`src/rtl/serial_addsub.sv`:
```
// Bit-serial adder/subtractor. One full-adder cell and a carry flop
// process one operand bit per clock, LSB first. A start/busy/done
// handshake frames each operation; sum, carry-out and signed overflow
// are registered and held until the next completion.
module serial_addsub #(
  parameter int WIDTH = 8
) (
  input  logic             clk,
  input  logic             rst_n,
  input  logic             start,
  input  logic             sub,
  input  logic [WIDTH-1:0] a,
  input  logic [WIDTH-1:0] b,
  input  logic             cin,
  output logic             busy,
  output logic             done,
  output logic [WIDTH-1:0] sum,
  output logic             cout,
  output logic             ovf
);

  localparam int CNT_W = $clog2(WIDTH) + 1;

  typedef enum logic {
    IDLE = 1'b0,
    RUN  = 1'b1
  } state_t;

  state_t             r_state;
  logic [WIDTH-1:0]   r_a;
  logic [WIDTH-1:0]   r_b;
  logic [WIDTH-2:0]   r_res;
  logic               r_carry;
  logic [CNT_W-1:0]   r_cnt;
  logic               r_busy;
  logic               r_done;
  logic [WIDTH-1:0]   r_sum;
  logic               r_cout;
  logic               r_ovf;

  logic               w_bit;
  logic               w_carry;
  logic               w_last;
  logic [WIDTH-1:0]   w_res_next;

  // Full-adder sum output.
  function automatic logic fa_sum(input logic x, input logic y, input logic c);
    return x ^ y ^ c;
  endfunction

  // Full-adder carry output (majority of the three inputs).
  function automatic logic fa_carry(input logic x, input logic y, input logic c);
    return (x & y) | (x & c) | (y & c);
  endfunction

  assign w_bit      = fa_sum(r_a[0], r_b[0], r_carry);
  assign w_carry    = fa_carry(r_a[0], r_b[0], r_carry);
  assign w_last     = (r_cnt == CNT_W'(WIDTH - 1));
  // New result bit enters at the top; after the final bit this is the
  // complete result with bit 0 at position 0.
  assign w_res_next = {w_bit, r_res};

  // Control FSM plus serial datapath: accept operands in IDLE, one bit per cycle in RUN.
  always_ff @(posedge clk or negedge rst_n) begin
    if (!rst_n) begin
      r_state <= IDLE;
      r_a     <= '0;
      r_b     <= '0;
      r_res   <= '0;
      r_carry <= 1'b0;
      r_cnt   <= '0;
      r_busy  <= 1'b0;
      r_done  <= 1'b0;
      r_sum   <= '0;
      r_cout  <= 1'b0;
      r_ovf   <= 1'b0;
    end else begin
      r_done <= 1'b0;
      case (r_state)
        IDLE: begin
          if (start) begin
            // Subtract is a + ~b + 1, so invert B and force the carry.
            r_a     <= a;
            r_b     <= sub ? ~b : b;
            r_carry <= sub ? 1'b1 : cin;
            r_cnt   <= '0;
            r_busy  <= 1'b1;
            r_state <= RUN;
          end
        end
        RUN: begin
          r_a     <= r_a >> 1;
          r_b     <= r_b >> 1;
          r_res   <= w_res_next[WIDTH-1:1];
          r_carry <= w_carry;
          r_cnt   <= r_cnt + CNT_W'(1);
          if (w_last) begin
            // On the MSB step r_carry still holds the carry into the MSB,
            // so overflow is that carry XOR the carry out of the MSB.
            r_sum   <= w_res_next;
            r_cout  <= w_carry;
            r_ovf   <= r_carry ^ w_carry;
            r_done  <= 1'b1;
            r_busy  <= 1'b0;
            r_state <= IDLE;
          end
        end
        default: begin
          r_state <= IDLE;
          r_busy  <= 1'b0;
        end
      endcase
    end
  end

  assign busy = r_busy;
  assign done = r_done;
  assign sum  = r_sum;
  assign cout = r_cout;
  assign ovf  = r_ovf;

endmodule

```
`config.mk`:
```
export PLATFORM = asap7
export DESIGN_NAME = serial_addsub
export DESIGN_NICKNAME = d
export VERILOG_FILES = /design/src/rtl/serial_addsub.sv
export SDC_FILE = /design/constraint.sdc
export NUM_CORES = 1
export LEC_CHECK = 0
export BUFFER_PORTS_ARGS = -buffer_cell BUFx4_ASAP7_75t_R
export CORE_MARGIN = 0.75
export CORE_UTILIZATION = 38
export CORNER = BC
export CTS_CLUSTER_DIAMETER = 20
export DETAILED_ROUTE_END_ITERATION = 8
export PLACE_DENSITY = 0.66
export SYNTH_ARGS = -nofsm -noshare
export SYNTH_HDL_FRONTEND = slang
export SYNTH_SLANG_ARGS = --single-unit
```
`constraint.sdc`:
```
# times in ps, capacitances in fF
create_clock -name clk -period 355 [get_ports clk]
set_input_delay 17.75 -clock clk [delete_from_list [all_inputs] [get_ports clk]]
set_output_delay 17.75 -clock clk [all_outputs]
set_load 2 [all_outputs]
```
* Word level (Yosys, flattened, before mapping) *
Index checks and enable logic that the tools add are counted.

cells by class
  multiplexer cells = 18
  bitwise gates (word level) = 10
  reduce and logical (&&, ||, !) cells = 2
  equal/unequal tests = 3
  add/sub/neg operators = 1

operator list
  kind                                                                     count
  8-bit case mux with 2 select lines                                       2
  8-bit 2-to-1 mux                                                         3
  1-bit 2-to-1 mux                                                         8
  8-bit inverter                                                           1
  4-bit case mux with 2 select lines                                       1
  1-bit case mux with 2 select lines                                       3
  4-bit by 1-bit adder with 4-bit output, second input constant            1
  4-bit by 3-bit equality test with 1-bit output, second input constant    1
  4-bit 2-to-1 mux                                                         1
  2-bit AND reduction                                                      2
  1-bit AND                                                                3
  1-bit bitwise XOR                                                        3
  2-bit by 1-bit inequality test with 1-bit output, second input constant  1
  2-bit inequality test, second input constant                             1
  1-bit OR                                                                 2
  1-bit inverter                                                           1

word-level totals
  register bits = 41
  word-level logic and storage cells = 45
  bits of input ports = 21
  output and inout bits = 12

* Depth between registers and ports, before layout *
Gate-level depths: netlist of run 1.

  depth in word-level cells = 4
  depth in mapped cells = 5
  depth with buffers taken out = 5

* Worst setup path after synthesis of run 1 *
Ideal clock, no wire load.

  path type = register to register
  from = register r_carry
  to = register r_ovf, in the netlist ovf
  period minus slack after synthesis = 150.7 ps
  arrival = 135.7 ps
  buffers on the path = 0
  cell stages (with the launch flop) = 6
  setup slack = 204.3 ps
  setup time = 15.0 ps
  required time = 340.0 ps
  path through = DFFASRHQNx1 > INVx1 > FAx1 > XNOR2x2 > AND4x1 > AOI21x1

on the way
  word-level cells in the longest chain between the ends = 4
  elaborated cells on any way between the ends = 5
  classes of those cells = bitwise (5)

ends and longest elaborated chain
  item                    RTL line  text
  from (decl)             33        logic r_carry;
  from (signal assigned)  85        r_carry <= sub ? 1'b1 : cin;
  from (signal assigned)  95        r_carry <= w_carry;
  1-bit AND               53        return (x & y) | (x & c) | (y & c);
  1-bit OR (2 in a row)   53
  1-bit bitwise XOR *     102       r_ovf <= r_carry ^ w_carry;
  to (signal assigned)    102
  to (decl)               39        logic r_ovf;

Mark *: on every way between the ends. The rest lies on a longest branch, timed or not.
A chain may end at the register's enable or synchronous reset.

* Worst setup path in the final report of run 1 *
  from = register r_state
  to = register r_sum[1], in the netlist sum[1]

on the way
  word-level cells in the longest chain between the ends = 1

ends and longest elaborated chain
  item                           RTL line  text
  from (decl)                    29        state_t r_state;
  from (signal assigned)         66        r_state <= IDLE;
  from (signal assigned)         88        r_state <= RUN;
  from (signal assigned)         105       r_state <= IDLE;
  2-bit AND reduction (no line)  n/a
  to (signal assigned)           100       r_sum <= w_res_next;
  to (decl)                      37        logic [WIDTH-1:0] r_sum;

Every way passes these cells.

==> impl_results.md, run 1 <==
- Register area share after synthesis: 0.508
- Synth Instances: 194
- Max VDD drop: 0.00398 V
- Port-buffer cells: 32
- M2 WL: 198 microns
- Antenna-violating nets left: 0
- Initial detailed-routing violation count: 38
- ANT cells: 0
- Synth warnings: 1
- Final Setup Violations: 0
- Syn avg cell area: 0.158 sq um
- Remaining Overflow, GRT: 0
- Worst setup EP type: register
- Max Transition Viols Final: 0
- Tmin final: 235 ps
- DR pass1 iterations: 2
- CTS tree: done
- Vias in the first global route: 1826
- Fmax: 4260 MHz
- Fillers: between 400 and 500
- Switching Fraction: 0.383
- Pleak: approximately 18 nW
- Setup Buffers After CTS: 0
- Sequential Power Share: 0.452
- Pwr per Cell Area: 21800 mW/mm^2
- Placed cell count: 320
- Hold path depth: 4
- Clock Path Buffers: 2
- WP data arrival: 262 ps
- R2R depth: 4
- Period utilisation layout: 0.661
- Hold Vio Cnt, Final: 0
- Slew of the pin with the lowest slew margin: about 110 ps
- Worst rel slew slack: 0.649
- FF-to-FF End: sum[1]$_DFFE_PN0P_
- HP Start: a[2]
- CP Launch Type: register
- Share of cells above drive strength 1: 0.337
- Commonest cells after routing, fill and taps aside: 41 x DFFASRHQNx1, 41 x TIEHIx1, 32 x BUFx4
- Fin Setup TNS: 0 ps
- Avg WL per Cell: 1.44 microns
- Die ar.: 110 sq um
- Die width: 10.5 microns
- Initial Utilization: 0.383
- Comb pwr share: 0.441
- Largest net degree at the start of global routing: 31
- M3 routed WL: ~240 microns
- Clock power frac: 0.108
- Psw: 0.000314 W
- First-pass GRT wire length: slightly above 800 microns
- Unrepaired setup endpoints after global routing: false
- Clock Pin Slew Worst Setup and Hold Paths: 31 ps
- Flop2flop setup slack: 120 ps
- Vert. Die Dim: 10.5 microns
- Fin nets: 288
- Post-Route WL: between 400 and 500 microns
- Worst r2r src: r_state$_DFF_PN0_
- Dpl hpwl: 340 microns
- Highest Signal Layer: M5
- # IOs: 33
- Gpl congestion: approximately 0.53
- GRT Util Overall: 0.0583
- Mapped Area: 30.6 sq um
- Int Power: 0.000507 W
- Max_cap viols: 0
- Vias per inst: 5.59
- Required @ worst endpoint: about 380 ps
- Clk sinks: 41
- Row count: 33
- Total clock buffers created by CTS: 5
- Worst Hold Endpoint: r_a[2]$_DFFE_PN0P_
- Core area: 79.9 sq um
- Drt drc: 0
- Worst skew pair latency: about 41 ps
- Kind of critical path: reg2reg
- Area growth, synth to finish: 22.8%
- CTS root buf: BUFx2
- Routed via count: between 1500 and 2000
- Hold Path Class: in2reg
- Clock Skew: approximately 3.6 ps
- H-tree lvl count: 2
- Non-filler cells in the finished layout: 333
- Status: complete, no violations
- WL M4: 32 microns
- Library cells used by synthesis: 27
- Crit path max fanout: 18
- Register bit count reported by yosys: between 40 and 50
-- stage by stage --
step                setup slack, ps  utilization  total power, W  hold WS [ps]  instance area (sq um)
CTS                             120        0.470        0.000827         0.276                   37.5
global placement                128        0.458        0.000736          33.9                   36.6
floorplan                       204            -        0.000672         0.847                   32.4
global route                    111        0.471        0.000855          2.86                   37.6
finish                          120        0.471        0.000820          5.15                   37.6
detailed placement              126        0.458        0.000740          33.5                   36.6
-- metal layers --
layer  GRT usage  vias to the layer above
M3         0.115                       67
M5        0.0188                        0
M7             0                        -
M6             0                        0
M2         0.128                     1039
M4        0.0239                       16
M1             -                      741
-- power groups by stage --
stage	Sequential [W]	Clock [W]	Combinational [W]
after floorplan	0.000346	0	0.000325
after global placement	0.000376	0	0.000360
after detailed placement	0.000377	0	0.000363
after CTS	0.000371	0.0000905	0.000365
after global routing	0.000377	0.0000948	0.000383
final	0.000370	0.0000884	0.000361
-- worst max-delay path by stage --
stage | cells after the start | start | end
2_1_floorplan | 5 | r_carry$_DFFE_PN0P_ | ovf$_DFFE_PN0P_
3_3_place_gp | 4 | r_state$_DFF_PN0_ | sum[0]$_DFFE_PN0P_
3_5_place_dp | 4 | r_state$_DFF_PN0_ | sum[6]$_DFFE_PN0P_
4_1_cts | 4 | r_state$_DFF_PN0_ | sum[1]$_DFFE_PN0P_
5_1_grt | 4 | r_state$_DFF_PN0_ | sum[1]$_DFFE_PN0P_
6_report | 4 | r_state$_DFF_PN0_ | sum[1]$_DFFE_PN0P_
-- state kept, by name, indices dropped and copies added (netlist names) --
register and count:
sum 8, r_carry 1, done 1, r_res 7
ovf 1, cout 1, r_a 8, r_b 8
busy 1, r_state 1, r_cnt 4
-- cells in the mapped netlist (all sizes together) --
master | n | area (sq um)
AOI21 | 23 | 2.68
OA31 | 2 | 0.437
XNOR2 | 9 | 1.44
NAND2 | 18 | 1.57
FA | 1 | 0.204
BUF | 14 | 1.12
DFFASRHQN | 41 | 15.5
NOR3 | 1 | 0.160
NOR2 | 3 | 0.262
AND4 | 10 | 1.02
OAI21 | 1 | 0.117
AO22 | 8 | 1.05
AND2 | 9 | 0.787
AO31 | 2 | 0.467
TIEHI | 1 | 0.0437
INV | 27 | 1.20
OA211 | 8 | 0.933
OR2 | 1 | 0.0875
OR4 | 1 | 0.102
AO21 | 2 | 0.190
OR3 | 3 | 0.277
OA21 | 9 | 0.919
-- worst max-delay path: stages (launching register included) --
cell and delay, ps:
DFFASRHQNx1 80, INVx1 65, BUFx3 42, AND4x1 20, AOI21x1 9
-- final cells by class --
| cell class | instances | area, sq um | area share |
|---|---|---|---|
| Clock inverter | 3 | 0.248 | 0.00659 |
| Inverter | 27 | 1.20 | 0.0318 |
| Timing Repair Buffer | 39 | 3.81 | 0.101 |
| Clock buffer | 5 | 0.365 | 0.00970 |
| Tie cell | 41 | 1.79 | 0.0477 |
| Tap cell | 66 | 1.92 | 0.0512 |
| Multi-Input combinational cell | 111 | 12.7 | 0.338 |
| Sequential cell | 41 | 15.5 | 0.413 |
-- logic make-up (layout without fill, tap and decap cells) --
family          after synthesis  in the layout  synth area share
compound gates               55             55             0.222
simple gates                 46             46             0.140
flops                        41             41             0.508
buf+inv                      41             74            0.0757
xor+xnor                      9              9            0.0471
fa+ha+maj                     1              1           0.00667
other cells                   1             41           0.00143
-- repair_timing --
| action | CTS | global route |
|---|---|---|
| gates resized for setup | 0 | 0 |
| hold endpoints to repair | 42 | 7 |
| hold buffers | 4 | 1 |
(Power assumes the default switching activity.)
==> run 2: changes to the inputs <==
clock period = 240 ps   (was 355 ps; I/O delays follow)
==> run 2 against run 1 <==
  * Maximum frequency is 25% higher
  * Utilization grew 0.31 points
  * Non-clock buffer count rose by 3
  * Cell count increased by 0.90%
  * Critical path depth unchanged
  * Via count up 2.8%
  * Final area rose by 0.66%
==> impl_results.md, run 2 (synthesized netlist as in run 1, its figures left out) <==
- Fillers: 432
- Dpl ws: around 55 ps
- Worst rel slew slack: 0.586
- CTS tree: done
- Vert. Die Dim: 10.5 microns
- WP buf/inv: 1
- WL M4: 29 microns
- Post_cts resized: 0
- Required @ worst endpoint: 269 ps
- Area growth, synth to finish: 23.6%
- M2 WL: 204 microns
- Hold Vio Cnt, Final: 0
- Worst setup EP type: register
- Pwr Total: between 0.001 and 0.0015 W
- Final Setup Violations: 0
- GRT Util Overall: 0.0578
- Crit path max fanout: 13
- Initial Utilization: 0.383
- Vias in the first global route: around 1900
- Die ar.: 110 sq um
- First-pass GRT wire length: 827 microns
- Avg WL per Cell: 1.43 microns
- Share of cells above drive strength 1: 0.344
- Commonest cells after routing, fill and taps aside: 41 x DFFASRHQNx1, 41 x TIEHIx1, 32 x BUFx4
- CTS root buf: BUFx2
- Clock Pin Slew Worst Setup and Hold Paths: roughly 32 ps
- Area occupied by multi-input gates: 12.7 sq um
- Worst skew pair latency: 41 ps
- Gpl congestion: 0.524
- ANT cells: 0
- Flop2flop setup slack: between 50 and 60 ps
- Period utilisation layout: 0.784
- FF+latch area: 15.5 sq um
- Largest net degree at the start of global routing: 42
- Antenna-violating nets left: 0
- Max_cap viols: 0
- HP Start: a[6]
- Clock Skew: 4.12 ps
- Fmax: roughly 5300 MHz
- Worst r2r src: r_state$_DFF_PN0_
- Die width: ~10 microns
- Worst Hold Endpoint: r_a[6]$_DFFE_PN0P_
- H-tree lvl count: 2
- Tmin final: 188 ps
- Crit-path cells: OR3x1, OR3x2, INVx2, AO21x2
- Post-Route WL: 480 microns
- Setup Buffers After CTS: 0
- Worst path max stage delay: between 70 and 80 ps
- Pleak: 17.9 nW
- Worst setup margin: 51.8 ps
- Fin nets: 291
- Hold Path Class: in2reg
- Total clock buffers created by CTS: 5
- M3 routed WL: 235 microns
- Clock Path Buffers: 2
- Highest-delay cell along the critical path: DFFASRHQNx1
- Port-buffer cells: 32
- Remaining Overflow, GRT: 0
- Max VDD drop: 0.00624 V
- Post-CTS Hold Fix Bufs: 4
- Crit-path leading delay family: simple AND/OR/NAND/NOR gates
- Core area: ~80 sq um
- Hold path depth: 4
- Row count: 33
- WP data arrival: 217 ps
- Max Transition Viols Final: 0
- Pwr per Cell Area: 32200 mW/mm^2
- Status: complete, no violations
- Initial detailed-routing violation count: 70
- Kind of critical path: reg2reg
- Routed via count: approximately 1900
- Dpl hpwl: about 340 microns
- DR pass1 iterations: 2
- Slew of the pin with the lowest slew margin: between 100 and 150 ps
- R2R depth: 4
- CP Launch Type: register
- Clk sinks: 41
- Fin Setup TNS: 0 ps
- # IOs: 33
- Drt drc: 0
- Vias per inst: 5.70
- FF-to-FF End: r_cnt[3]$_DFFE_PN0P_
- Unrepaired setup endpoints after global routing: false
==> run 2: final cells by class <==
cell class                 instances  area share
sequential                        41       0.411
tap                               66      0.0509
multi-input combinational        111       0.336
timing repair buffer              42       0.107
clock buffer                       5     0.00963
tie                               41      0.0474
inverter                          27      0.0316
clock inverter                     3     0.00694
==> run 2: how the worst max path moves through the flow <==
| stage | from | end | slack (ps) | cells after the start |
|---|---|---|---|---|
| 6_report | r_state$_DFF_PN0_ | r_cnt[3]$_DFFE_PN0P_ | 52 | 4 |
| 5_1_grt | r_state$_DFF_PN0_ | r_cnt[3]$_DFFE_PN0P_ | 45 | 4 |
| 4_1_cts | r_state$_DFF_PN0_ | r_cnt[3]$_DFFE_PN0P_ | 49 | 4 |
| 3_5_place_dp | r_state$_DFF_PN0_ | r_cnt[3]$_DFFE_PN0P_ | 55 | 4 |
| 3_3_place_gp | r_state$_DFF_PN0_ | r_cnt[3]$_DFFE_PN0P_ | 58 | 4 |
| 2_1_floorplan | r_carry$_DFFE_PN0P_ | ovf$_DFFE_PN0P_ | 89 | 5 |
==> run 2: stage by stage <==
step                      cell area (sq um)  instances   util  hold slack [ps]
after global placement                 36.7        321  0.459             27.3
after global routing                   37.8        336  0.474            0.495
final                                  37.8        336  0.474             2.80
after floorplan                        32.4        234      -            -4.90
after detailed placement               36.7        321  0.459             28.0
after CTS                              37.6        333  0.471            0.631
==> run 2: layer usage <==
| metal | global-route usage | vias to the layer above | part of all wire |
|---|---|---|---|
| M1 | - | 747 | - |
| M2 | 0.133 | 1069 | 0.43 |
| M3 | 0.113 | 84 | 0.49 |
| M4 | 0.0210 | 15 | 0.060 |
| M5 | 0.0169 | 0 | 0.021 |
| M6 | 0 | 0 | 0 |
| M7 | 0 | - | 0 |
==> run 2: report_power, final <==
| group | switching (W) | leakage, nW | internal, W |
|---|---|---|---|
| Clock | 0.0000949 | 0.413 | 0.0000375 |
| Sequential | 0.000113 | 4.78 | 0.000429 |
| Combinational | 0.000260 | 12.7 | 0.000285 |
==> run 2: tightest hold or removal path, cell delays in order <==
cell     delay (ps)
BUFx4            16
NAND2x1           8
OA211x2          17
AOI21x1           6
==> run 3: changes to the inputs <==
clock period = 190 ps   (was 240 ps; I/O delays follow)
==> run 3 against run 2 <==
  * Utilization grew 0.88 points
  * Hold slack lost 0.85 ps
  * Clock power grew 43%
  * Sequential cell count is the same
  * Critical path depth grew 1
  * Power grew 30%
  * Sequential share of layout area shrank 0.75 points
  * Routed wire length grew 1.3%
  * Global-route usage grew 0.072 points
  * Critical path type unchanged
  * Non-clock buffer count grew 7
  * Critical endpoint unchanged
==> impl_results.md, run 3 (synthesized netlist as in run 1, its figures left out) <==
- CP Launch Type: register
- Post-Route WL: ~490 microns
- Remaining Overflow, GRT: 0
- Unrepaired setup endpoints after global routing: false
- Area occupied by multi-input gates: roughly 13 sq um
- Die ar.: around 110 sq um
- Worst rel slew slack: 0.588
- Clock power frac: 0.119
- Max Transition Viols Final: 0
- Hold Vio Cnt, Final: 0
- H-tree lvl count: 2
- Vert. Die Dim: between 10 and 15 microns
- ANT cells: 0
- Avg WL per Cell: 1.42 microns
- Fin nets: approximately 300
- Worst path max stage delay: approximately 50 ps
- Min Hold Slack: 1.95 ps
- # IOs: 33
- Placed cell areas: 37.1 sq um
- Pleak: ~19 nW
- Die width: approximately 10 microns
- Core area: 79.9 sq um
- Final Setup Violations: 0
- Vias per inst: 5.58
- Share of cells above drive strength 1: 0.361
- CTS root buf: BUFx2
- Crit-path cells: BUFx3, INVx1, BUFx3, OA21x2, AO21x2
- Max_cap viols: 0
- Commonest cells after routing, fill and taps aside: 41 x DFFASRHQNx1, 41 x TIEHIx1, 32 x BUFx4
- Comb pwr share: 0.468
- Initial Utilization: 0.383
- Most used cell, CP: BUFx3
- Int Power: ~0.001 W
- Fin Setup TNS: 0 ps
- Required @ worst endpoint: roughly 220 ps
- Antenna-violating nets left: 0
- Psw: 0.000584 W
- FF+latch area: about 16 sq um
- Status: complete, no violations
- DR pass1 iterations: 3
- Flop2flop setup slack: roughly 22 ps
- Sequential Power Share: 0.412
- Clock Skew: ~3.5 ps
- Initial detailed-routing violation count: 48
- Fillers: between 400 and 500
- Period utilisation layout: 0.883
- Crit path max fanout: 23
- Total clock buffers created by CTS: 5
- Fmax: 5960 MHz
- Gpl congestion: about 0.52
- Routed via count: 1915
- Worst skew pair latency: 39 ps
- Vias in the first global route: between 1500 and 2000
- Dpl hpwl: 346 microns
- First-pass GRT wire length: approximately 850 microns
- Port-buffer cells: 32
- Clk sinks: 41
- Highest-delay cell along the critical path: DFFASRHQNx1
- Clock Pin Slew Worst Setup and Hold Paths: between 30 and 40 ps
- Design Area, Final: 38.5 sq um
- CTS tree: done
- Worst setup EP type: register
- Largest net degree at the start of global routing: 42
- Max VDD drop: 0.00874 V
- Clock Path Buffers: 2
- Row count: 33
- Pwr per Cell Area: 41100 mW/mm^2
- Hold Path Class: in2reg
- Setup Buffers After CTS: 0
- GRT Util Overall: 0.0585
- Kind of critical path: reg2reg
- Tmin final: 168 ps
- Slew of the pin with the lowest slew margin: 132 ps
- Drt drc: 0
- WP data arrival: 194 ps
- Area growth, synth to finish: 25.9%
- Switching Fraction: 0.369
-- run 3: cell count changes in the layout (fill, tap and decap cells not counted), sizes merged --
cell  before  now
BUF       47   55
INV       30   29
-- run 3: through the flow --
| step | util | total power, W | setup WS (ps) | instances |
|---|---|---|---|---|
| 4_1_cts | 0.481 | 0.00159 | 19.4 | 341 |
| 6_report | 0.482 | 0.00158 | 22.2 | 343 |
| 5_1_grt | 0.482 | 0.00165 | 14.3 | 343 |
| 3_5_place_dp | 0.465 | 0.00141 | 24.8 | 326 |
| 3_3_place_gp | 0.465 | 0.00140 | 27.4 | 326 |
| 2_1_floorplan | - | 0.00125 | 39.3 | 234 |
-- run 3: layout make-up --
class / count / share of cell area
clock buffer: 6 / 0.0155
clock inverter: 2 / 0.00378
inverter: 27 / 0.0310
multi-input combinational: 111 / 0.330
sequential: 41 / 0.403
tap: 66 / 0.0499
tie: 41 / 0.0465
timing repair buffer: 49 / 0.120
-- run 3: worst max-delay path: cells and delay by family, from the launching register on --
family | cells | cell delay [ps]
flops | 1 | 50
buf+inv | 3 | 63
compound gates | 2 | 40
-- run 3: routing by layer --
metal | vias to the layer above | global-route usage | routed length [microns]
M7 | - | 0 | 0
M6 | 0 | 0 | 0
M5 | 0 | 0.0146 | 9
M4 | 15 | 0.0224 | 37
M3 | 85 | 0.112 | 232
M2 | 1054 | 0.139 | 207
M1 | 761 | - | -
-- run 3: power by group through the flow --
stage / registers [W] / logic, W / clock network (W)
3_3_place_gp: 0.000662 / 0.000738 / 0
2_1_floorplan: 0.000647 / 0.000608 / 0
5_1_grt: 0.000663 / 0.000785 / 0.000200
4_1_cts: 0.000654 / 0.000749 / 0.000192
3_5_place_dp: 0.000663 / 0.000746 / 0
6_report: 0.000653 / 0.000742 / 0.000189
-- run 3: worst paths after layout --
check,startpoint,end,cells after the start
setup / recovery,r_state$_DFF_PN0_,r_cnt[3]$_DFFE_PN0P_,5
hold / removal,b[2],r_b[2]$_DFFE_PN0P_,4
setup reg to reg,r_state$_DFF_PN0_,r_cnt[3]$_DFFE_PN0P_,5
hold reg to reg,r_res[4]$_DFFE_PN0P_,r_res[3]$_DFFE_PN0P_,1
max in group asynchronous,rst_n,r_a[7]$_DFFE_PN0P_,3
min in group asynchronous,rst_n,sum[1]$_DFFE_PN0P_,3
-- run 3: what timing repair did --
item                                    4_1_cts  5_1_grt
hold buffers                                  7        2
gates resized for setup                       0        0
endpoints found under the setup margin        0        0
endpoints found under the hold margin        46        2
